The PDK used here is IHP SG13G2 with a modified .lib file: the timing, capacitance and power values were changed, while the .lef, .gds and wire RC files are unchanged. All results below are for the modified .lib, and differ from what the original PDK gives.

--- config.mk ---
export PLATFORM = ihp-sg13g2
export DESIGN_NAME = fetch_unit
export DESIGN_NICKNAME = d
export VERILOG_FILES = /design/src/rtl/fetch_unit.sv
export SDC_FILE = /design/constraint.sdc
export NUM_CORES = 1
export LEC_CHECK = 0
export ABC_AREA = 1
export BUFFER_PORTS_ARGS = -buffer_cell sg13g2_buf_2
export CORE_ASPECT_RATIO = 1.2
export CORE_MARGIN = 20
export CORE_UTILIZATION = 39
export DETAILED_ROUTE_END_ITERATION = 10
export HOLD_SLACK_MARGIN = 0.06
export LIB_FILES = /design/modified/sg13g2_stdcell_typ_1p20V_25C.lib
export SLEW_MARGIN = 20
export SYNTH_ARGS = -nofsm -noshare
export SYNTH_HDL_FRONTEND = slang
export SYNTH_SLANG_ARGS = --single-unit
export TNS_END_PERCENT = 1
--- constraint.sdc ---
create_clock -name clk -period 2 [get_ports clk]
set_input_delay 0.2 -clock clk [delete_from_list [all_inputs] [get_ports clk]]
set_output_delay 0.2 -clock clk [all_outputs]
set_load 0.03 [all_outputs]
--- src/rtl/fetch_unit.sv ---
// fetch_unit: single-outstanding instruction fetch with stall/step-gated consumption and branch redirect
module fetch_unit #(
  parameter logic [31:0] RESET_PC = 32'h0000_0000,
  parameter int INSTR_W = 16
) (
  input  logic               clk,
  input  logic               reset,
  input  logic               pulse_en,
  input  logic               stall,
  input  logic               branch_taken,
  input  logic [31:0]        branch_target,
  output logic               imem_req,
  output logic [31:0]        imem_addr,
  input  logic               imem_ack,
  input  logic [INSTR_W-1:0] imem_rdata,
  output logic [31:0]        pc,
  output logic [INSTR_W-1:0] instr,
  output logic               instr_valid,
  output logic [3:0]         rsrc,
  output logic [3:0]         rdest,
  output logic [31:0]        instr_count
);
  typedef enum logic [1:0] {IDLE, REQ, VALID} state_t;
  state_t state, state_nxt;
  logic [31:0] fetch_pc;
  logic fire, consume;
  // next state: an ack only counts in REQ, a step only counts in VALID
  always_comb begin
    fire = state == REQ && imem_ack;
    consume = state == VALID && pulse_en && !stall;
    state_nxt = state == IDLE ? REQ : fire ? VALID : consume ? REQ : state;
  end
  // state register
  always_ff @(posedge clk)
    state <= reset ? IDLE : state_nxt;
  // capture returned instruction, advance or redirect fetch address, count consumed instructions
  always_ff @(posedge clk) begin
    if (reset) begin
      fetch_pc <= RESET_PC;
      pc <= '0;
      instr <= '0;
      instr_valid <= 1'b0;
      instr_count <= '0;
    end else if (fire) begin
      instr <= imem_rdata;
      pc <= fetch_pc;
      instr_valid <= 1'b1;
      fetch_pc <= fetch_pc + 32'd1;
    end else if (consume) begin
      instr_valid <= 1'b0;
      instr_count <= instr_count + 32'd1;
      fetch_pc <= branch_taken ? branch_target : fetch_pc;
    end
  end
  assign imem_req = state == REQ;
  assign imem_addr = fetch_pc;
  assign rsrc = instr[3:0];
  assign rdest = instr[11:8];
endmodule

--- ihp-sg13g2_excerpts/config.mk ---
# Some lines of ihp-sg13g2/config.mk
# The design's config.mk overrides what is set with ?=.
export DONT_USE_CELLS += \
sg13g2_lgcp_1 \
sg13g2_sighold \
sg13g2_slgcp_1 \
sg13g2_dfrbp_2
export CORE_MARGIN ?= 17.5
export PLACE_DENSITY ?= 0.65
export MIN_ROUTING_LAYER    ?= Metal2
export MAX_ROUTING_LAYER    ?= Metal5
--- ihp-sg13g2_excerpts/tech.lef ---
# Some lines of ihp-sg13g2/lef/sg13g2_tech.lef
LAYER Metal2
  TYPE ROUTING ;
  DIRECTION VERTICAL ;
  PITCH 0.48 ;
  WIDTH 0.20 ;
END Metal2
LAYER Metal3
  TYPE ROUTING ;
  DIRECTION HORIZONTAL ;
  PITCH 0.42 ;
  WIDTH 0.20 ;
END Metal3
LAYER Metal4
  TYPE ROUTING ;
  DIRECTION VERTICAL ;
  PITCH 0.48 ;
  WIDTH 0.20 ;
END Metal4
LAYER Metal5
  TYPE ROUTING ;
  DIRECTION HORIZONTAL ;
  PITCH 0.42 ;
  WIDTH 0.20 ;
END Metal5
# Some lines of ihp-sg13g2/lef/sg13g2_stdcell.lef
SITE CoreSite
  CLASS CORE ;
  SIZE 0.48 BY 3.78 ;
END CoreSite
--- ihp-sg13g2_excerpts/setRC.tcl ---
# Some lines of ihp-sg13g2/setRC.tcl
# Resistance in kohm and capacitance in pF, per um of wire. Final timing uses extracted values instead.
set_layer_rc -layer Metal2 -resistance 2.53519E-03 -capacitance 1.69121E-04
set_layer_rc -layer Metal3 -resistance 1.54329E-03 -capacitance 1.82832E-04
set_layer_rc -layer Metal4 -resistance 6.31424E-04 -capacitance 1.66454E-04
set_layer_rc -layer Metal5 -resistance 6.84051E-04 -capacitance 8.57431E-05
set_wire_rc -signal -resistance 2.07259E-03 -capacitance 1.73072E-04
set_wire_rc -clock -resistance 2.48603E-03 -capacitance 1.44812E-04
--- ihp-sg13g2_excerpts/modified/cells.lib ---
/* Modified .lib (not the original IHP SG13G2 values) */
/* Excerpt of the modified library that the flow read. Cells: for some kinds of gate, the type with
   the most total area after synthesis of run 1. Some cells of the worst setup path after layout of
   run 1 are included. Delay tables are given for some arcs of that path, cut to the rows and
   columns near its slews and loads. The other tables are samples, cut to their first index points.
   Other cells, attributes and tables are omitted. */
/* /design/modified/sg13g2_stdcell_typ_1p20V_25C.lib (modified) */
library (sg13g2_stdcell_typ_1p20V_25C) {
  delay_model : table_lookup;
  capacitive_load_unit (1,pf);
  leakage_power_unit : "1pW";
  time_unit : "1ns";
  voltage_unit : "1V";
  input_threshold_pct_fall : 50;
  input_threshold_pct_rise : 50;
  nom_voltage : 1.2;
  output_threshold_pct_fall : 50;
  output_threshold_pct_rise : 50;
  slew_lower_threshold_pct_fall : 20;
  slew_lower_threshold_pct_rise : 20;
  slew_upper_threshold_pct_fall : 80;
  slew_upper_threshold_pct_rise : 80;
  power_lut_template (POWER_7x7ds1) {
    variable_1 : input_transition_time;
    variable_2 : total_output_net_capacitance;
  }
  lu_table_template (TIMING_DELAY_7x7ds1) {
    variable_1 : input_net_transition;
    variable_2 : total_output_net_capacitance;
  }
  power_lut_template (passive_POWER_7x1ds1) {
    variable_1 : input_transition_time;
  }
  cell (sg13g2_a21oi_1) {
    area : 9.072;
    cell_leakage_power : 44.646;
    pin (Y) {
      direction : "output";
      function : "!((A1*A2)+B1)";
      timing () {
        related_pin : "A1";
        timing_sense : negative_unate;
        timing_type : combinational;
        cell_rise (TIMING_DELAY_7x7ds1) {
          index_1 ("0.0186, 0.0966, 0.174");
          index_2 ("0.001, 0.0234");
          values ( \
            "0.0398737, 0.151898", \
            "0.0617506, 0.179488", \
            "0.0737261, 0.202684" \
          );
        }
      }
      internal_power () {
        related_pin : "B1";
        rise_power (POWER_7x7ds1) {
          index_1 ("0.0186, 0.0966, 0.174");
          index_2 ("0.001, 0.0234");
          values ( \
            "0.00174178, 0.0020893", \
            "0.00169561, 0.00189601", \
            "0.00181521, 0.00183655" \
          );
        }
      }
    }
    pin (A1) {
      direction : "input";
      capacitance : 0.00271253;
    }
    pin (A2) {
      direction : "input";
      capacitance : 0.00274454;
    }
    pin (B1) {
      direction : "input";
      capacitance : 0.00259046;
    }
  }
  cell (sg13g2_and3_1) {
    area : 12.7008;
    cell_leakage_power : 55.7316;
    pin (X) {
      direction : "output";
      function : "(A*B*C)";
      timing () {
        related_pin : "A";
        timing_sense : positive_unate;
        timing_type : combinational;
        cell_rise (TIMING_DELAY_7x7ds1) {
          index_1 ("0.0186, 0.0966");
          index_2 ("0.001, 0.0234, 0.039");
          values ( \
            "0.0916984, 0.168818, 0.21366", \
            "0.124134, 0.201774, 0.24691" \
          );
        }
      }
    }
    pin (A) {
      direction : "input";
      capacitance : 0.00245965;
    }
    pin (B) {
      direction : "input";
      capacitance : 0.00243898;
    }
    pin (C) {
      direction : "input";
      capacitance : 0.00244681;
    }
  }
  cell (sg13g2_buf_1) {
    area : 7.2576;
    cell_leakage_power : 59.5712;
    pin (X) {
      direction : "output";
      function : "A";
      timing () {
        related_pin : "A";
        timing_sense : positive_unate;
        timing_type : combinational;
        cell_rise (TIMING_DELAY_7x7ds1) {
          index_1 ("0.0186, 0.0966");
          index_2 ("0.001, 0.0234");
          values ( \
            "0.0298205, 0.069189", \
            "0.0497846, 0.0895368" \
          );
        }
      }
    }
    pin (A) {
      direction : "input";
      capacitance : 0.00219549;
    }
  }
  cell (sg13g2_dfrbpq_1) {
    area : 48.9888;
    cell_leakage_power : 193.996;
    pin (Q) {
      direction : "output";
      function : "IQ";
      timing () {
        related_pin : "CLK";
        timing_sense : non_unate;
        timing_type : rising_edge;
        cell_fall (TIMING_DELAY_7x7ds1) {
          index_1 ("0.0186, 0.0966, 0.174");
          index_2 ("0.001, 0.0234, 0.039");
          values ( \
            "0.154285, 0.209118, 0.243731", \
            "0.191894, 0.246853, 0.281603", \
            "0.217177, 0.272107, 0.306819" \
          );
        }
      }
    }
    pin (CLK) {
      direction : "input";
      capacitance : 0.00180029;
      internal_power () {
        rise_power (passive_POWER_7x1ds1) {
          index_1 ("0.0186, 0.0966");
          values ( \
            "0.00905838, 0.00874161" \
          );
        }
      }
    }
    pin (D) {
      direction : "input";
      capacitance : 0.000922753;
    }
    pin (RESET_B) {
      direction : "input";
      capacitance : 0.00330633;
    }
    ff (IQ,IQN) {
      clear : "RESET_B'";
      clocked_on : "CLK";
      next_state : "D";
    }
  }
  cell (sg13g2_inv_1) {
    area : 5.4432;
    cell_leakage_power : 48.5125;
    pin (Y) {
      direction : "output";
      function : "!(A)";
    }
    pin (A) {
      direction : "input";
      capacitance : 0.00220794;
    }
  }
  cell (sg13g2_inv_2) {
    area : 7.2576;
    pin (Y) {
      direction : "output";
      function : "!(A)";
      timing () {
        related_pin : "A";
        timing_sense : negative_unate;
        timing_type : combinational;
        cell_rise (TIMING_DELAY_7x7ds1) {
          index_1 ("0.0186, 0.0966");
          index_2 ("0.001, 0.0468, 0.078");
          values ( \
            "0.0150207, 0.0708138, 0.107141", \
            "0.0282773, 0.106441, 0.144225" \
          );
        }
      }
    }
    pin (A) {
      direction : "input";
      capacitance : 0.00436966;
    }
  }
  cell (sg13g2_nand2_1) {
    area : 7.2576;
    cell_leakage_power : 51.1847;
    pin (Y) {
      direction : "output";
      function : "!(A*B)";
    }
    pin (A) {
      direction : "input";
      capacitance : 0.00242418;
    }
    pin (B) {
      direction : "input";
      capacitance : 0.00250162;
    }
  }
  cell (sg13g2_nand2_2) {
    area : 10.8864;
    pin (Y) {
      direction : "output";
      function : "!(A*B)";
      timing () {
        related_pin : "A";
        timing_sense : negative_unate;
        timing_type : combinational;
        cell_fall (TIMING_DELAY_7x7ds1) {
          index_1 ("0.0186, 0.0966");
          index_2 ("0.001, 0.0468");
          values ( \
            "0.029147, 0.134911", \
            "0.0510974, 0.178379" \
          );
        }
      }
    }
    pin (A) {
      direction : "input";
      capacitance : 0.00469696;
    }
    pin (B) {
      direction : "input";
      capacitance : 0.00479903;
    }
  }
  cell (sg13g2_nor2_1) {
    area : 7.2576;
    cell_leakage_power : 47.2664;
    pin (Y) {
      direction : "output";
      function : "!(A+B)";
    }
    pin (A) {
      direction : "input";
      capacitance : 0.00264539;
    }
    pin (B) {
      direction : "input";
      capacitance : 0.00253958;
    }
  }
  cell (sg13g2_nor2_2) {
    area : 10.8864;
    pin (Y) {
      direction : "output";
      function : "!(A+B)";
      timing () {
        related_pin : "B";
        timing_sense : negative_unate;
        timing_type : combinational;
        cell_rise (TIMING_DELAY_7x7ds1) {
          index_1 ("0.0186, 0.0966, 0.174");
          index_2 ("0.001, 0.0234, 0.039");
          values ( \
            "0.0329246, 0.105276, 0.153673", \
            "0.05468, 0.141237, 0.190721", \
            "0.0658748, 0.17131, 0.225171" \
          );
        }
      }
    }
    pin (A) {
      direction : "input";
      capacitance : 0.00504889;
    }
    pin (B) {
      direction : "input";
      capacitance : 0.00487576;
    }
  }
  cell (sg13g2_nor3_1) {
    area : 9.072;
    pin (Y) {
      direction : "output";
      function : "!(A+B+C)";
      timing () {
        related_pin : "B";
        timing_sense : negative_unate;
        timing_type : combinational;
        cell_fall (TIMING_DELAY_7x7ds1) {
          index_1 ("0.0186, 0.0966");
          index_2 ("0.001, 0.0234, 0.039");
          values ( \
            "0.0290018, 0.0814193, 0.116766", \
            "0.0588621, 0.13082, 0.168775" \
          );
        }
      }
    }
    pin (A) {
      direction : "input";
      capacitance : 0.00261955;
    }
    pin (B) {
      direction : "input";
      capacitance : 0.00262937;
    }
    pin (C) {
      direction : "input";
      capacitance : 0.00252192;
    }
  }
  cell (sg13g2_o21ai_1) {
    area : 9.072;
    cell_leakage_power : 63.32;
    pin (Y) {
      direction : "output";
      function : "!((A1+A2)*B1)";
      timing () {
        related_pin : "A1";
        timing_sense : negative_unate;
        timing_type : combinational;
        cell_rise (TIMING_DELAY_7x7ds1) {
          index_1 ("0.0186, 0.0966, 0.174");
          index_2 ("0.001, 0.0234, 0.039");
          values ( \
            "0.046789, 0.156539, 0.231689", \
            "0.0667438, 0.179222, 0.25457", \
            "0.0797188, 0.198635, 0.274259" \
          );
        }
      }
      internal_power () {
        related_pin : "B1";
        rise_power (POWER_7x7ds1) {
          index_1 ("0.0186, 0.0966");
          index_2 ("0.001, 0.0234");
          values ( \
            "0.00119104, 0.00155222", \
            "0.00108318, 0.00138622" \
          );
        }
      }
    }
    pin (A1) {
      direction : "input";
      capacitance : 0.00306811;
    }
    pin (A2) {
      direction : "input";
      capacitance : 0.00303995;
    }
    pin (B1) {
      direction : "input";
      capacitance : 0.00292076;
    }
  }
  cell (sg13g2_or4_1) {
    area : 14.5152;
    cell_leakage_power : 67.0189;
    pin (X) {
      direction : "output";
      function : "(A+B+C+D)";
      timing () {
        related_pin : "A";
        timing_sense : positive_unate;
        timing_type : combinational;
        cell_rise (TIMING_DELAY_7x7ds1) {
          index_1 ("0.0186, 0.0966, 0.174");
          index_2 ("0.001, 0.0234, 0.039");
          values ( \
            "0.0385035, 0.0781989, 0.103384", \
            "0.0630591, 0.102667, 0.127861", \
            "0.0800274, 0.12034, 0.145442" \
          );
        }
      }
    }
    pin (A) {
      direction : "input";
      capacitance : 0.0016821;
    }
    pin (B) {
      direction : "input";
      capacitance : 0.00162315;
    }
    pin (C) {
      direction : "input";
      capacitance : 0.00160185;
    }
    pin (D) {
      direction : "input";
      capacitance : 0.00154849;
    }
  }
  cell (sg13g2_tiehi) {
    area : 7.2576;
    cell_leakage_power : 42.3883;
    pin (L_HI) {
      direction : "output";
      function : "1";
    }
  }
  cell (sg13g2_xnor2_1) {
    area : 14.5152;
    cell_leakage_power : 89.5928;
    pin (Y) {
      direction : "output";
      function : "!(A^B)";
      timing () {
        related_pin : "A";
        timing_sense : non_unate;
        timing_type : combinational;
        cell_rise (TIMING_DELAY_7x7ds1) {
          index_1 ("0.0186, 0.0966, 0.174");
          index_2 ("0.001, 0.0234, 0.039");
          values ( \
            "0.0407971, 0.139811, 0.20726", \
            "0.0614534, 0.163937, 0.231659", \
            "0.0742854, 0.184775, 0.253082" \
          );
        }
      }
    }
    pin (A) {
      direction : "input";
      capacitance : 0.00500339;
    }
    pin (B) {
      direction : "input";
      capacitance : 0.0045286;
    }
  }
}
(results with the modified .lib)
After elaboration in Yosys (flattened, before gate mapping):

Cells that the tools add are included.

* add/subtract/negate cells: 2
* multiply operators: 0
* divide/modulo/power cells: 0
* order comparisons: 0
* equality and inequality tests: 2
* shift-type cells: 0
* multiplexer cells: 8
* bitwise gates (word level): 1
* reduce and logical (&&, ||, !) cells: 11

Operators with widths (number)
* 2-to-1 mux 32 bit: 3
* adder 32 x 1 -> 32 bit (second input constant): 2
* 2-to-1 mux 2 bit: 2
* AND reduction 2 bit: 2
* nonzero test 2 bit: 2
* logical AND 1 bit: 3
* 2-to-1 mux 1 bit: 3
* nonzero test 3 bit: 1
* equality test 2 x 1 -> 1 bit (second input constant): 1
* equality test 2 bit (second input constant): 1
* logical NOT 2 bit: 1
* OR reduction 2 bit: 1
* logical NOT 1 bit: 1
* inverter 1 bit: 1

* register bits: 115
* bits in latches: 0
* bits in writable memories: 0
* ROM bits: 0
* input bits: 54
* output and inout port bits: 122
* word-level logic and storage cells: 31
* memories kept: 0

Longest topological paths before layout:

Gate-level depths: netlist of run 1.

* word-level depth: 6
* mapped depth: 26
* gate-level depth less buffers: 26

Worst setup path before layout of run 1:

No wires, ideal clock.

* kind: register to register
* start: register instr_count[0]
* end: register instr_count[19]
* library setup time: 120 ps
* data arrival time: 1674 ps
* required time: 1880 ps
* setup slack: 206 ps
* cell stages (with the launch flop): 24
* buffers on the path: 0
* period minus slack after synthesis: 1794 ps
* path through: dfrbpq_1 nand2_1 nor3_2 nand2_2 inv_2 nand2_2 nor2_2 nand2_2 inv_2 nand4_1 inv_2 nand2_2 nor2_2 nand2_2 inv_2 nand2_2 nor2_2 nand2_2 inv_2 nand2_2 nor2_2 nand2_2 o21ai_1 a21oi_1

* cells in the longest elaborated chain, start to end: 1

RTL lines
* from (decl): line 21 `output logic [31:0] instr_count`
* from (signal assigned): line 51 `instr_count <= instr_count + 32'd1;`
* adder 32 x 1 -> 32 bit: line 51

Every way passes these cells.
A chain may end at the register's enable or synchronous reset.

Worst setup path after layout of run 1:

* start: register state[0]
* end: register instr_count[9]

* cells in the longest elaborated chain, start to end: 4

RTL lines
* from (decl): line 24 `state_t state, state_nxt;`
* from (signal assigned): line 35 `state <= reset ? IDLE : state_nxt;`
* equality test 2 bit or equality test 2 x 1 -> 1 bit (tied branches): line 30, 29
* logical AND 1 bit, on equally long branches: line 30, 29
* logical AND 1 bit or inverter 1 bit (tied branches)
* AND reduction 2 bit (no source line) *

Mark *: on every way between the ends. The rest lies on a longest branch, timed or not.

Cells and area after synthesis of run 1, for the excerpt's cell types:

Instances and area
* dfrbpq_1: number 115, total area 5633.7 um2
* a21oi_1: number 93, total area 843.7 um2
* o21ai_1: number 70, total area 635.0 um2
* inv_1: number 96, total area 522.5 um2
* nand2_1: number 61, total area 442.7 um2
* buf_1: number 52, total area 377.4 um2
* or4_1: number 21, total area 304.8 um2
* nor2_1: number 33, total area 239.5 um2
* xnor2_1: number 12, total area 174.2 um2
* nor3_1: number 14, total area 127.0 um2
* nand2_2: number 10, total area 108.9 um2
* nor2_2: number 5, total area 54.4 um2
* inv_2: number 7, total area 50.8 um2
* and3_1: number 1, total area 12.7 um2
* tiehi: number 1, total area 7.3 um2
* other types (12): number 67, total area 732.2 um2
* all cells: number 658, total area 10266.9 um2

Cell delays on the worst setup path of the routed design of run 1:

With extracted wires. A load is pins plus wire; the timer also models wire resistance, so a delay can differ from the table's value at that load.

* kind: register to register
* clock arrival at the launching flip-flop: 0.2009 ns

Arcs
* dfrbpq_1: arc CLK -> Q, edge in and out rise -> fall, wire delay to the input 0.0000 ns, slew at the input 0.0118 ns, output load 0.0055 pF, cell delay 0.1621 ns
* inv_2: arc A -> Y, edge in and out fall -> rise, wire delay to the input 0.0000 ns, slew at the input 0.0265 ns, output load 0.0099 pF, cell delay 0.0277 ns
* nand2_2: arc B -> Y, edge in and out rise -> fall, wire delay to the input 0.0001 ns, slew at the input 0.0235 ns, output load 0.0098 pF, cell delay 0.0569 ns
* nor2_2: arc B -> Y, edge in and out fall -> rise, wire delay to the input 0.0000 ns, slew at the input 0.0459 ns, output load 0.0157 pF, cell delay 0.0911 ns
* inv_4: arc A -> Y, edge in and out rise -> fall, wire delay to the input 0.0003 ns, slew at the input 0.0880 ns, output load 0.0257 pF, cell delay 0.0436 ns
* nor3_2: arc A -> Y, edge in and out fall -> rise, wire delay to the input 0.0007 ns, slew at the input 0.0306 ns, output load 0.0105 pF, cell delay 0.1233 ns
* nand2_2: arc B -> Y, edge in and out rise -> fall, wire delay to the input 0.0002 ns, slew at the input 0.1099 ns, output load 0.0085 pF, cell delay 0.0826 ns
* inv_2: arc A -> Y, edge in and out fall -> rise, wire delay to the input 0.0000 ns, slew at the input 0.0478 ns, output load 0.0090 pF, cell delay 0.0311 ns
* nand2_2: arc A -> Y, edge in and out rise -> fall, wire delay to the input 0.0000 ns, slew at the input 0.0251 ns, output load 0.0119 pF, cell delay 0.0564 ns
* nor2_2: arc A -> Y, edge in and out fall -> rise, wire delay to the input 0.0001 ns, slew at the input 0.0520 ns, output load 0.0085 pF, cell delay 0.0771 ns
* nand2_2: arc A -> Y, edge in and out rise -> fall, wire delay to the input 0.0001 ns, slew at the input 0.0590 ns, output load 0.0083 pF, cell delay 0.0590 ns
* inv_2: arc A -> Y, edge in and out fall -> rise, wire delay to the input 0.0001 ns, slew at the input 0.0446 ns, output load 0.0107 pF, cell delay 0.0328 ns
* [... 14 more ...]
* buf_1: arc A -> X, edge in and out rise -> rise, wire delay to the input 0.0000 ns, slew at the input 0.0137 ns, output load 0.0084 pF, cell delay 0.0414 ns
* buf_1: arc A -> X, edge in and out rise -> rise, wire delay to the input 0.0001 ns, slew at the input 0.0254 ns, output load 0.0064 pF, cell delay 0.0410 ns
* buf_1: arc A -> X, edge in and out rise -> rise, wire delay to the input 0.0001 ns, slew at the input 0.0210 ns, output load 0.0049 pF, cell delay 0.0372 ns
* buf_1: arc A -> X, edge in and out rise -> rise, wire delay to the input 0.0001 ns, slew at the input 0.0176 ns, output load 0.0037 pF, cell delay 0.0344 ns
* buf_1: arc A -> X, edge in and out rise -> rise, wire delay to the input 0.0000 ns, slew at the input 0.0150 ns, output load 0.0038 pF, cell delay 0.0339 ns
* buf_1: arc A -> X, edge in and out rise -> rise, wire delay to the input 0.0000 ns, slew at the input 0.0151 ns, output load 0.0041 pF, cell delay 0.0344 ns
* buf_1: arc A -> X, edge in and out rise -> rise, wire delay to the input 0.0000 ns, slew at the input 0.0158 ns, output load 0.0054 pF, cell delay 0.0369 ns
* buf_1: arc A -> X, edge in and out rise -> rise, wire delay to the input 0.0000 ns, slew at the input 0.0187 ns, output load 0.0030 pF, cell delay 0.0333 ns
* buf_1: arc A -> X, edge in and out rise -> rise, wire delay to the input 0.0000 ns, slew at the input 0.0133 ns, output load 0.0083 pF, cell delay 0.0412 ns
* buf_1: arc A -> X, edge in and out rise -> rise, wire delay to the input 0.0001 ns, slew at the input 0.0254 ns, output load 0.0043 pF, cell delay 0.0373 ns
* buf_1: arc A -> X, edge in and out rise -> rise, wire delay to the input 0.0000 ns, slew at the input 0.0163 ns, output load 0.0078 pF, cell delay 0.0412 ns
* nor3_1: arc B -> Y, edge in and out rise -> fall, wire delay to the input 0.0001 ns, slew at the input 0.0243 ns, output load 0.0030 pF, cell delay 0.0360 ns

* data arrival time: 2.1095 ns
* required time: 2.0712 ns
* setup slack: -0.0383 ns

(results with the modified .lib)
==> flow_metrics.env, run 1 <==
export IMPL_status="finished, violations left"
export IMPL_failed_checks="fanout limit, setup timing"
export IMPL_final_period_utilization_pct=102
export IMPL_syn_avg_cell_area_sq_um=15.6
export IMPL_power_share_sequential_pct=43.2
export IMPL_clk_pin_slew_worst_paths_ns=0.01
export IMPL_vias=5490
export IMPL_finalWirelength_mm=24.5
export IMPL_syn_inst=658
export IMPL_least_margin_pin_slew_ns=0.185
export IMPL_worst_vdd_ir_mv=9.02
export IMPL_power_switching_mw=1.12
export IMPL_synthToLayoutAreaGrowth_pct=42.8
export IMPL_max_clock_freq_mhz=491
export IMPL_dieWidth_microns=188
export IMPL_netlist_cell_type_count=27
export IMPL_slowest_stage="dfrbpq_1"
export IMPL_timing_critical_path_arrival_ns=2.11
export IMPL_synth_top_cells_by_area="dfrbpq_1 (55%), a21oi_1 (8.2%), o21ai_1 (6.2%), inv_1 (5.1%), nand2_1 (4.3%)"
export IMPL_drc_errors=0
export IMPL_yosys_register_bits=115
export IMPL_min_period_ns=2.04
export IMPL_drtIter0Drc=272
export IMPL_die_area_sq_um=41000
export IMPL_number_of_max_fanout_violations_in_the_final_report=1
export IMPL_numClockSinks=115
export IMPL_drt_first_pass_iters=4
export IMPL_htree_levels=5
export IMPL_critical_path_reg2reg_endpoint="instr_count[9]$_SDFFE_PP0P_"
export IMPL_yosys_area_top_type_share_pct=54.9
export IMPL_postLayoutCellArea_sq_um=14700
export IMPL_start_util_pct=39.9
export IMPL_finalPower_mw=6.22
export IMPL_cts_made_buffers=49
export IMPL_crit_path_frequent_cell="buf_1"
export IMPL_place_worst_setup_slack_ns=0.0299
export IMPL_cp_max_fo=5
export IMPL_timing_final_ws_setup_ns=-0.0383
export IMPL_fin_setup_tns_ns=-0.0650
export IMPL_fp_row_count=46
export IMPL_yosysTopAreaCell="dfrbpq_1"
export IMPL_gp_weighted_congestion=0.570
export IMPL_worst_hold_startpoint="reset"
export IMPL_holdBufCountCts=0
export IMPL_synth_flop_cell="dfrbpq_1"
export IMPL_cts_root_buffer="buf_8"
export IMPL_cap_viol_max_count=0
export IMPL_startpoint="state[0]$_SDFFE_PP0P_"
export IMPL_place_inst=941
export IMPL_count_of_nets_after_finishing=1102
export IMPL_buffer_ports_inserted=175
export IMPL_antenna_left=0
export IMPL_synth_cell_area_sq_um=10300
export IMPL_diodes=0
export IMPL_cp_end_kind="flip-flop"
export IMPL_vias_per_cell=5.18
export IMPL_power_density_nw_per_um2=424
export IMPL_synth_yosys_warnings=1
export IMPL_die_y_microns=218
export IMPL_via_count_of_the_first_global_routing_pass=5409
export IMPL_clock_power_share_pct=50.8
export IMPL_critical_path_max_stage_delay_ns=0.16
export IMPL_grt_first_pass_wirelength_mm=36.0
export IMPL_timing_max_slew_rel_slack_pct=92.6
export IMPL_ff2ff_path_depth=37
export IMPL_detailed_place_area_sq_um=12600
export IMPL_crit_required_ns=2.07
export IMPL_cp_start_kind="flip-flop"
export IMPL_design_portCount=176
export IMPL_pin_count_of_the_biggest_net_entering_global_routing=17
export IMPL_final_instance_count_excl_fill=1059
export IMPL_hold_path_class="primary input to flip-flop"
export IMPL_drive_above_1_share_pct=23.9
export IMPL_timing_critical_path_to="instr_count[9]$_SDFFE_PP0P_"
export IMPL_regToRegStartpoint="state[0]$_SDFFE_PP0P_"
export IMPL_fp_coreArea_sq_um=25700
export IMPL_switching_share_pct=17.9
export IMPL_final_hold_violation_count=0
export IMPL_tap_cell_count=0
export IMPL_hold_slack_ns=0.126
export IMPL_power_frac_comb_pct=6.0
export IMPL_grt_remaining_overflow=0
export IMPL_all_layer_gr_usage_pct=7.70
export IMPL_final_setup_skew_ns=0.00777
export IMPL_setup_violations_final=2
export IMPL_regToRegSetupSlack_ns=-0.04
export IMPL_seq_area_frac_synth_pct=54.9
export IMPL_internal_power_consumption_mw=5.11
export IMPL_total_leakage_power_nw=518
export IMPL_report_final_slew_viol_count=0
export IMPL_insertion_delay_ns=0.20
export IMPL_ctsLongestPathBuffers=3
export IMPL_antenna_found_initial=0
export IMPL_detail_routed_net_length_per_standard_cell_microns=23.2
export IMPL_setup_repair_after_global_routing_missed_its_margin="true"
export IMPL_cts_tree="built"
export IMPL_path_class="flip-flop to flip-flop"
export IMPL_hpwl_mm=18.5
export IMPL_finalCoreUtilization_pct=57.0
-- critical path, delay by kind of cell (launching register included) --
family | cells | cell delay (ns)
buf+inv | 28 | 1.03
flops | 1 | 0.16
simple gates | 9 | 0.72
-- routing by layer --
metal / track usage, % / vias up / routed length (microns)
Metal5: 0 / - / 0
Metal4: 0 / 0 / 573
Metal3: 12.5 / 105 / 10800
Metal2: 19.0 / 2431 / 13200
Metal1: - / 2954 / -
-- synth_stat cells (5+ instances only) --
| master | count |
|---|---|
| nor2_1 | 33 |
| inv_2 | 7 |
| nand3_1 | 22 |
| xnor2_1 | 12 |
| dfrbpq_1 | 115 |
| a22oi_1 | 22 |
| or4_1 | 21 |
| nor3_1 | 14 |
| nand2_2 | 10 |
| o21ai_1 | 70 |
| inv_1 | 96 |
| buf_1 | 52 |
| a21oi_1 | 93 |
| nand2_1 | 61 |
| nor2_2 | 5 |
-- cells by family after synthesis --
logic type	synth area share, %
AOI/OAI and AO/OA	17.7
and+or+nand+nor	16.3
DFF	54.9
buffers and inverters	9.26
xor gates and xnor gates	1.84
other	0.0707
-- power groups by stage --
stage,registers [mW],clock network (mW),logic [mW]
2_1_floorplan,2.77,0,0.138
3_3_place_gp,2.70,0,0.373
3_5_place_dp,2.70,0,0.374
4_1_cts,2.69,3.19,0.377
5_1_grt,2.70,3.32,0.417
6_report,2.69,3.16,0.375
-- how the worst min path moves through the flow --
| stage | cells past startpoint | endpoint | slack (ns) |
|---|---|---|---|
| 2_1_floorplan | 2 | state[1]$_SDFFE_PP0P_ | 0.28 |
| 3_3_place_gp | 2 | instr[5]$_SDFFE_PP0P_ | 0.26 |
| 3_5_place_dp | 2 | instr[7]$_SDFFE_PP0P_ | 0.26 |
| 4_1_cts | 2 | imem_addr[21]$_SDFFE_PP0P_ | 0.12 |
| 5_1_grt | 2 | imem_addr[4]$_SDFFE_PP0P_ | 0.12 |
| 6_report | 2 | imem_addr[21]$_SDFFE_PP0P_ | 0.13 |
-- layout by cell type (no fill, tap or decap), types with 5 or more instances in the layout --
cell type	count
nor2_1	33
nand3_1	22
inv_1	96
xnor2_1	12
o21ai_1	70
inv_2	6
tiehi	115
buf_8	33
nor3_1	14
nor2_2	5
nand2_1	60
dfrbpq_1	114
nand2_2	11
or4_1	21
buf_1	113
buf_16	16
a22oi_1	22
a21oi_1	92
buf_2	177
-- final cells by class --
cell class | instances | area (sq um)
sequential | 115 | 5640
fill | 1468 | 11000
timing repair buffer | 277 | 2330
inverter | 103 | 577
clock buffer | 62 | 1600
multi-input combinational | 387 | 3690
tie | 115 | 835
-- repair_timing --
item	CTS	global route
setup endpoints to repair	0	4
resized for setup	0	6
setup buffers	0	56
-- flip-flops by register name (all words and copies together) (netlist names) --
signal and cells:
state 2, pc 32, instr_valid 1, instr 16, instr_count 32, imem_addr 32
No activity file was read; power rests on OpenSTA's default activity.
==> run 2: changes to the inputs <==
--- a/config.mk
+++ b/config.mk
@@ -6,11 +6,13 @@
 export NUM_CORES = 1
 export LEC_CHECK = 0
 export ABC_AREA = 1
-export BUFFER_PORTS_ARGS = -buffer_cell sg13g2_buf_2
 export CORE_ASPECT_RATIO = 1.2
 export CORE_MARGIN = 20
 export CORE_UTILIZATION = 39
+export CTS_CLUSTER_DIAMETER = 120
 export DETAILED_ROUTE_END_ITERATION = 10
+export DONT_BUFFER_PORTS = 1
+export GPL_TIMING_DRIVEN = 1
 export HOLD_SLACK_MARGIN = 0.06
 export LIB_FILES = /design/modified/sg13g2_stdcell_typ_1p20V_25C.lib
 export SLEW_MARGIN = 20
(results with the modified .lib)
==> flow_metrics.env, run 2 (synthesis results as in run 1) <==
export IMPL_power_switching_mw=1.09
export IMPL_commonest_cells_after_routing_fill_and_taps_aside="tiehi (115), dfrbpq_1 (114), inv_1 (96)"
export IMPL_start_util_pct=39.9
export IMPL_fin_setup_tns_ns=-0.138
export IMPL_report_final_slew_viol_count=0
export IMPL_count_of_nets_after_finishing=907
export IMPL_route_metal3_wl_mm=10.1
export IMPL_path_class="flip-flop to flip-flop"
export IMPL_fp_coreArea_sq_um=25700
export IMPL_fp_row_count=46
export IMPL_cp_max_fo=4
export IMPL_grt_remaining_overflow=0
export IMPL_drc_errors=0
export IMPL_number_of_max_fanout_violations_in_the_final_report=1
export IMPL_hold_path_class="primary input to flip-flop"
export IMPL_timing_critical_path_arrival_ns=2.12
export IMPL_power_share_sequential_pct=45.4
export IMPL_min_period_ns=2.05
export IMPL_diodes=0
export IMPL_setup_repair_after_global_routing_missed_its_margin="true"
export IMPL_vias_per_cell=5.61
export IMPL_final_period_utilization_pct=102
export IMPL_failed_checks="fanout limit, setup timing"
export IMPL_final_hold_violation_count=0
export IMPL_antenna_left=0
export IMPL_drt_first_pass_iters=4
export IMPL_vias=4844
export IMPL_all_layer_gr_usage_pct=7.47
export IMPL_drtIter0Drc=252
export IMPL_die_area_sq_um=41000
export IMPL_worst_vdd_ir_mv=6.74
export IMPL_htree_levels=5
export IMPL_buffer_ports_inserted=0
export IMPL_grt_first_pass_wirelength_mm=34.1
export IMPL_power_frac_comb_pct=3.0
export IMPL_place_worst_setup_slack_ns=0.0477
export IMPL_tap_cell_count=0
export IMPL_cp_end_kind="flip-flop"
export IMPL_gp_weighted_congestion=0.568
export IMPL_max_clock_freq_mhz=489
export IMPL_timing_max_slew_rel_slack_pct=87.2
export IMPL_final_setup_skew_ns=0.00580
export IMPL_metal2_length_mm=12.7
export IMPL_finalWirelength_mm=23.1
export IMPL_insertion_delay_ns=0.20
export IMPL_clock_power_share_pct=51.6
export IMPL_synthToLayoutAreaGrowth_pct=26.0
export IMPL_cts_tree="built"
export IMPL_hpwl_mm=17.6
export IMPL_setup_violations_final=4
export IMPL_status="finished, violations left"
export IMPL_detail_routed_net_length_per_standard_cell_microns=26.7
export IMPL_hold_slack_ns=0.0544
export IMPL_via_count_of_the_first_global_routing_pass=4658
export IMPL_drive_above_1_share_pct=8.80
export IMPL_timing_final_ws_setup_ns=-0.0461
export IMPL_pin_count_of_the_biggest_net_entering_global_routing=44
export IMPL_power_density_nw_per_um2=474
export IMPL_clk_pin_slew_worst_paths_ns=0.01
export IMPL_numClockSinks=115
export IMPL_dieWidth_microns=188
export IMPL_least_margin_pin_slew_ns=0.322
export IMPL_wire_length_on_metal4_microns=330
export IMPL_layout_cells_most_common="tiehi"
export IMPL_cts_made_buffers=49
export IMPL_cts_root_buffer="buf_8"
export IMPL_fillerInstances=1492
export IMPL_ctsLongestPathBuffers=3
export IMPL_total_leakage_power_nw=592
export IMPL_cap_viol_max_count=0
export IMPL_antenna_found_initial=0
export IMPL_die_y_microns=218
export IMPL_switching_share_pct=17.8
export IMPL_design_portCount=176
export IMPL_cp_start_kind="flip-flop"
export IMPL_crit_required_ns=2.07
export IMPL_internal_power_consumption_mw=5.04
[run 2: per-stage QoR]
| stage | instance area (sq um) | utilization [%] | power, mW | std cells |
|---|---|---|---|---|
| after floorplan | 11100 | - | 2.91 | 772 |
| after global placement | 11100 | 43.2 | 2.97 | 773 |
| after detailed placement | 11100 | 43.2 | 2.98 | 773 |
| after CTS | 12700 | 49.5 | 6.16 | 837 |
| after global routing | 12900 | 50.3 | 6.34 | 864 |
| final | 12900 | 50.3 | 6.13 | 864 |
[run 2: worst max-delay path, cell delays in order (launching register included)]
cell and delay (ns):
dfrbpq_1 0.16, inv_2 0.03, nand2_2 0.05, nor2_2 0.09, inv_4 0.04, nor3_2 0.14, nand2_2 0.09, inv_2 0.03
nand2_2 0.07, nor2_2 0.09, nand2_2 0.06, inv_2 0.04, nand4_1 0.08, buf_1 0.06, inv_2 0.03, nand2_2 0.06
nor2_2 0.09, nand2_2 0.07, inv_2 0.04, nand2_2 0.07, nor2_2 0.10, nand2_2 0.08, inv_2 0.04, nand2_2 0.07
nor2_2 0.09, nor2_1 0.06, nor3_2 0.10
[run 2: per-layer routing]
metal,vias to the layer above,share of wire [%],GRT usage (%)
Metal5,-,0,0
Metal4,0,1.4,0.0109
Metal3,80,44,11.7
Metal2,2181,55,19.0
Metal1,2583,-,-
[run 2: power groups by stage]
| stage | Sequential [mW] | Combinational, mW | Clock, mW |
|---|---|---|---|
| final | 2.79 | 0.181 | 3.17 |
| after detailed placement | 2.80 | 0.173 | 0 |
| after CTS | 2.79 | 0.178 | 3.19 |
| after global placement | 2.80 | 0.170 | 0 |
| after floorplan | 2.77 | 0.138 | 0 |
| after global routing | 2.80 | 0.211 | 3.33 |
[run 2: worst paths after layout]
check / from / end / slack (ns) / depth (start not counted)
worst min register to register: imem_addr[3]$_SDFFE_PP0P_ / pc[3]$_SDFFE_PP0P_ / 0.29 / 2
worst max register to register: state[0]$_SDFFE_PP0P_ / instr_count[18]$_SDFFE_PP0P_ / -0.05 / 26
worst max-delay path: state[0]$_SDFFE_PP0P_ / instr_count[18]$_SDFFE_PP0P_ / -0.05 / 26
worst min-delay path: reset / imem_addr[12]$_SDFFE_PP0P_ / 0.05 / 1
[run 2: final cells by class]
cell class / instances / area, sq um / area share, %
Clock buffer: 62 / 1600 / 12.4
Inverter: 103 / 577 / 4.46
Multi-Input combinational cell: 387 / 3680 / 28.4
Sequential cell: 115 / 5640 / 43.5
Tie cell: 115 / 835 / 6.45
Timing Repair Buffer: 82 / 615 / 4.75
[run 2: what timing repair did]
item | in CTS | in global routing
endpoints found under the setup margin | 0 | 4
endpoints found under the hold margin | 8 | 0
resized for setup | 0 | 4
setup buffers | 0 | 27
hold buffers | 2 | 0
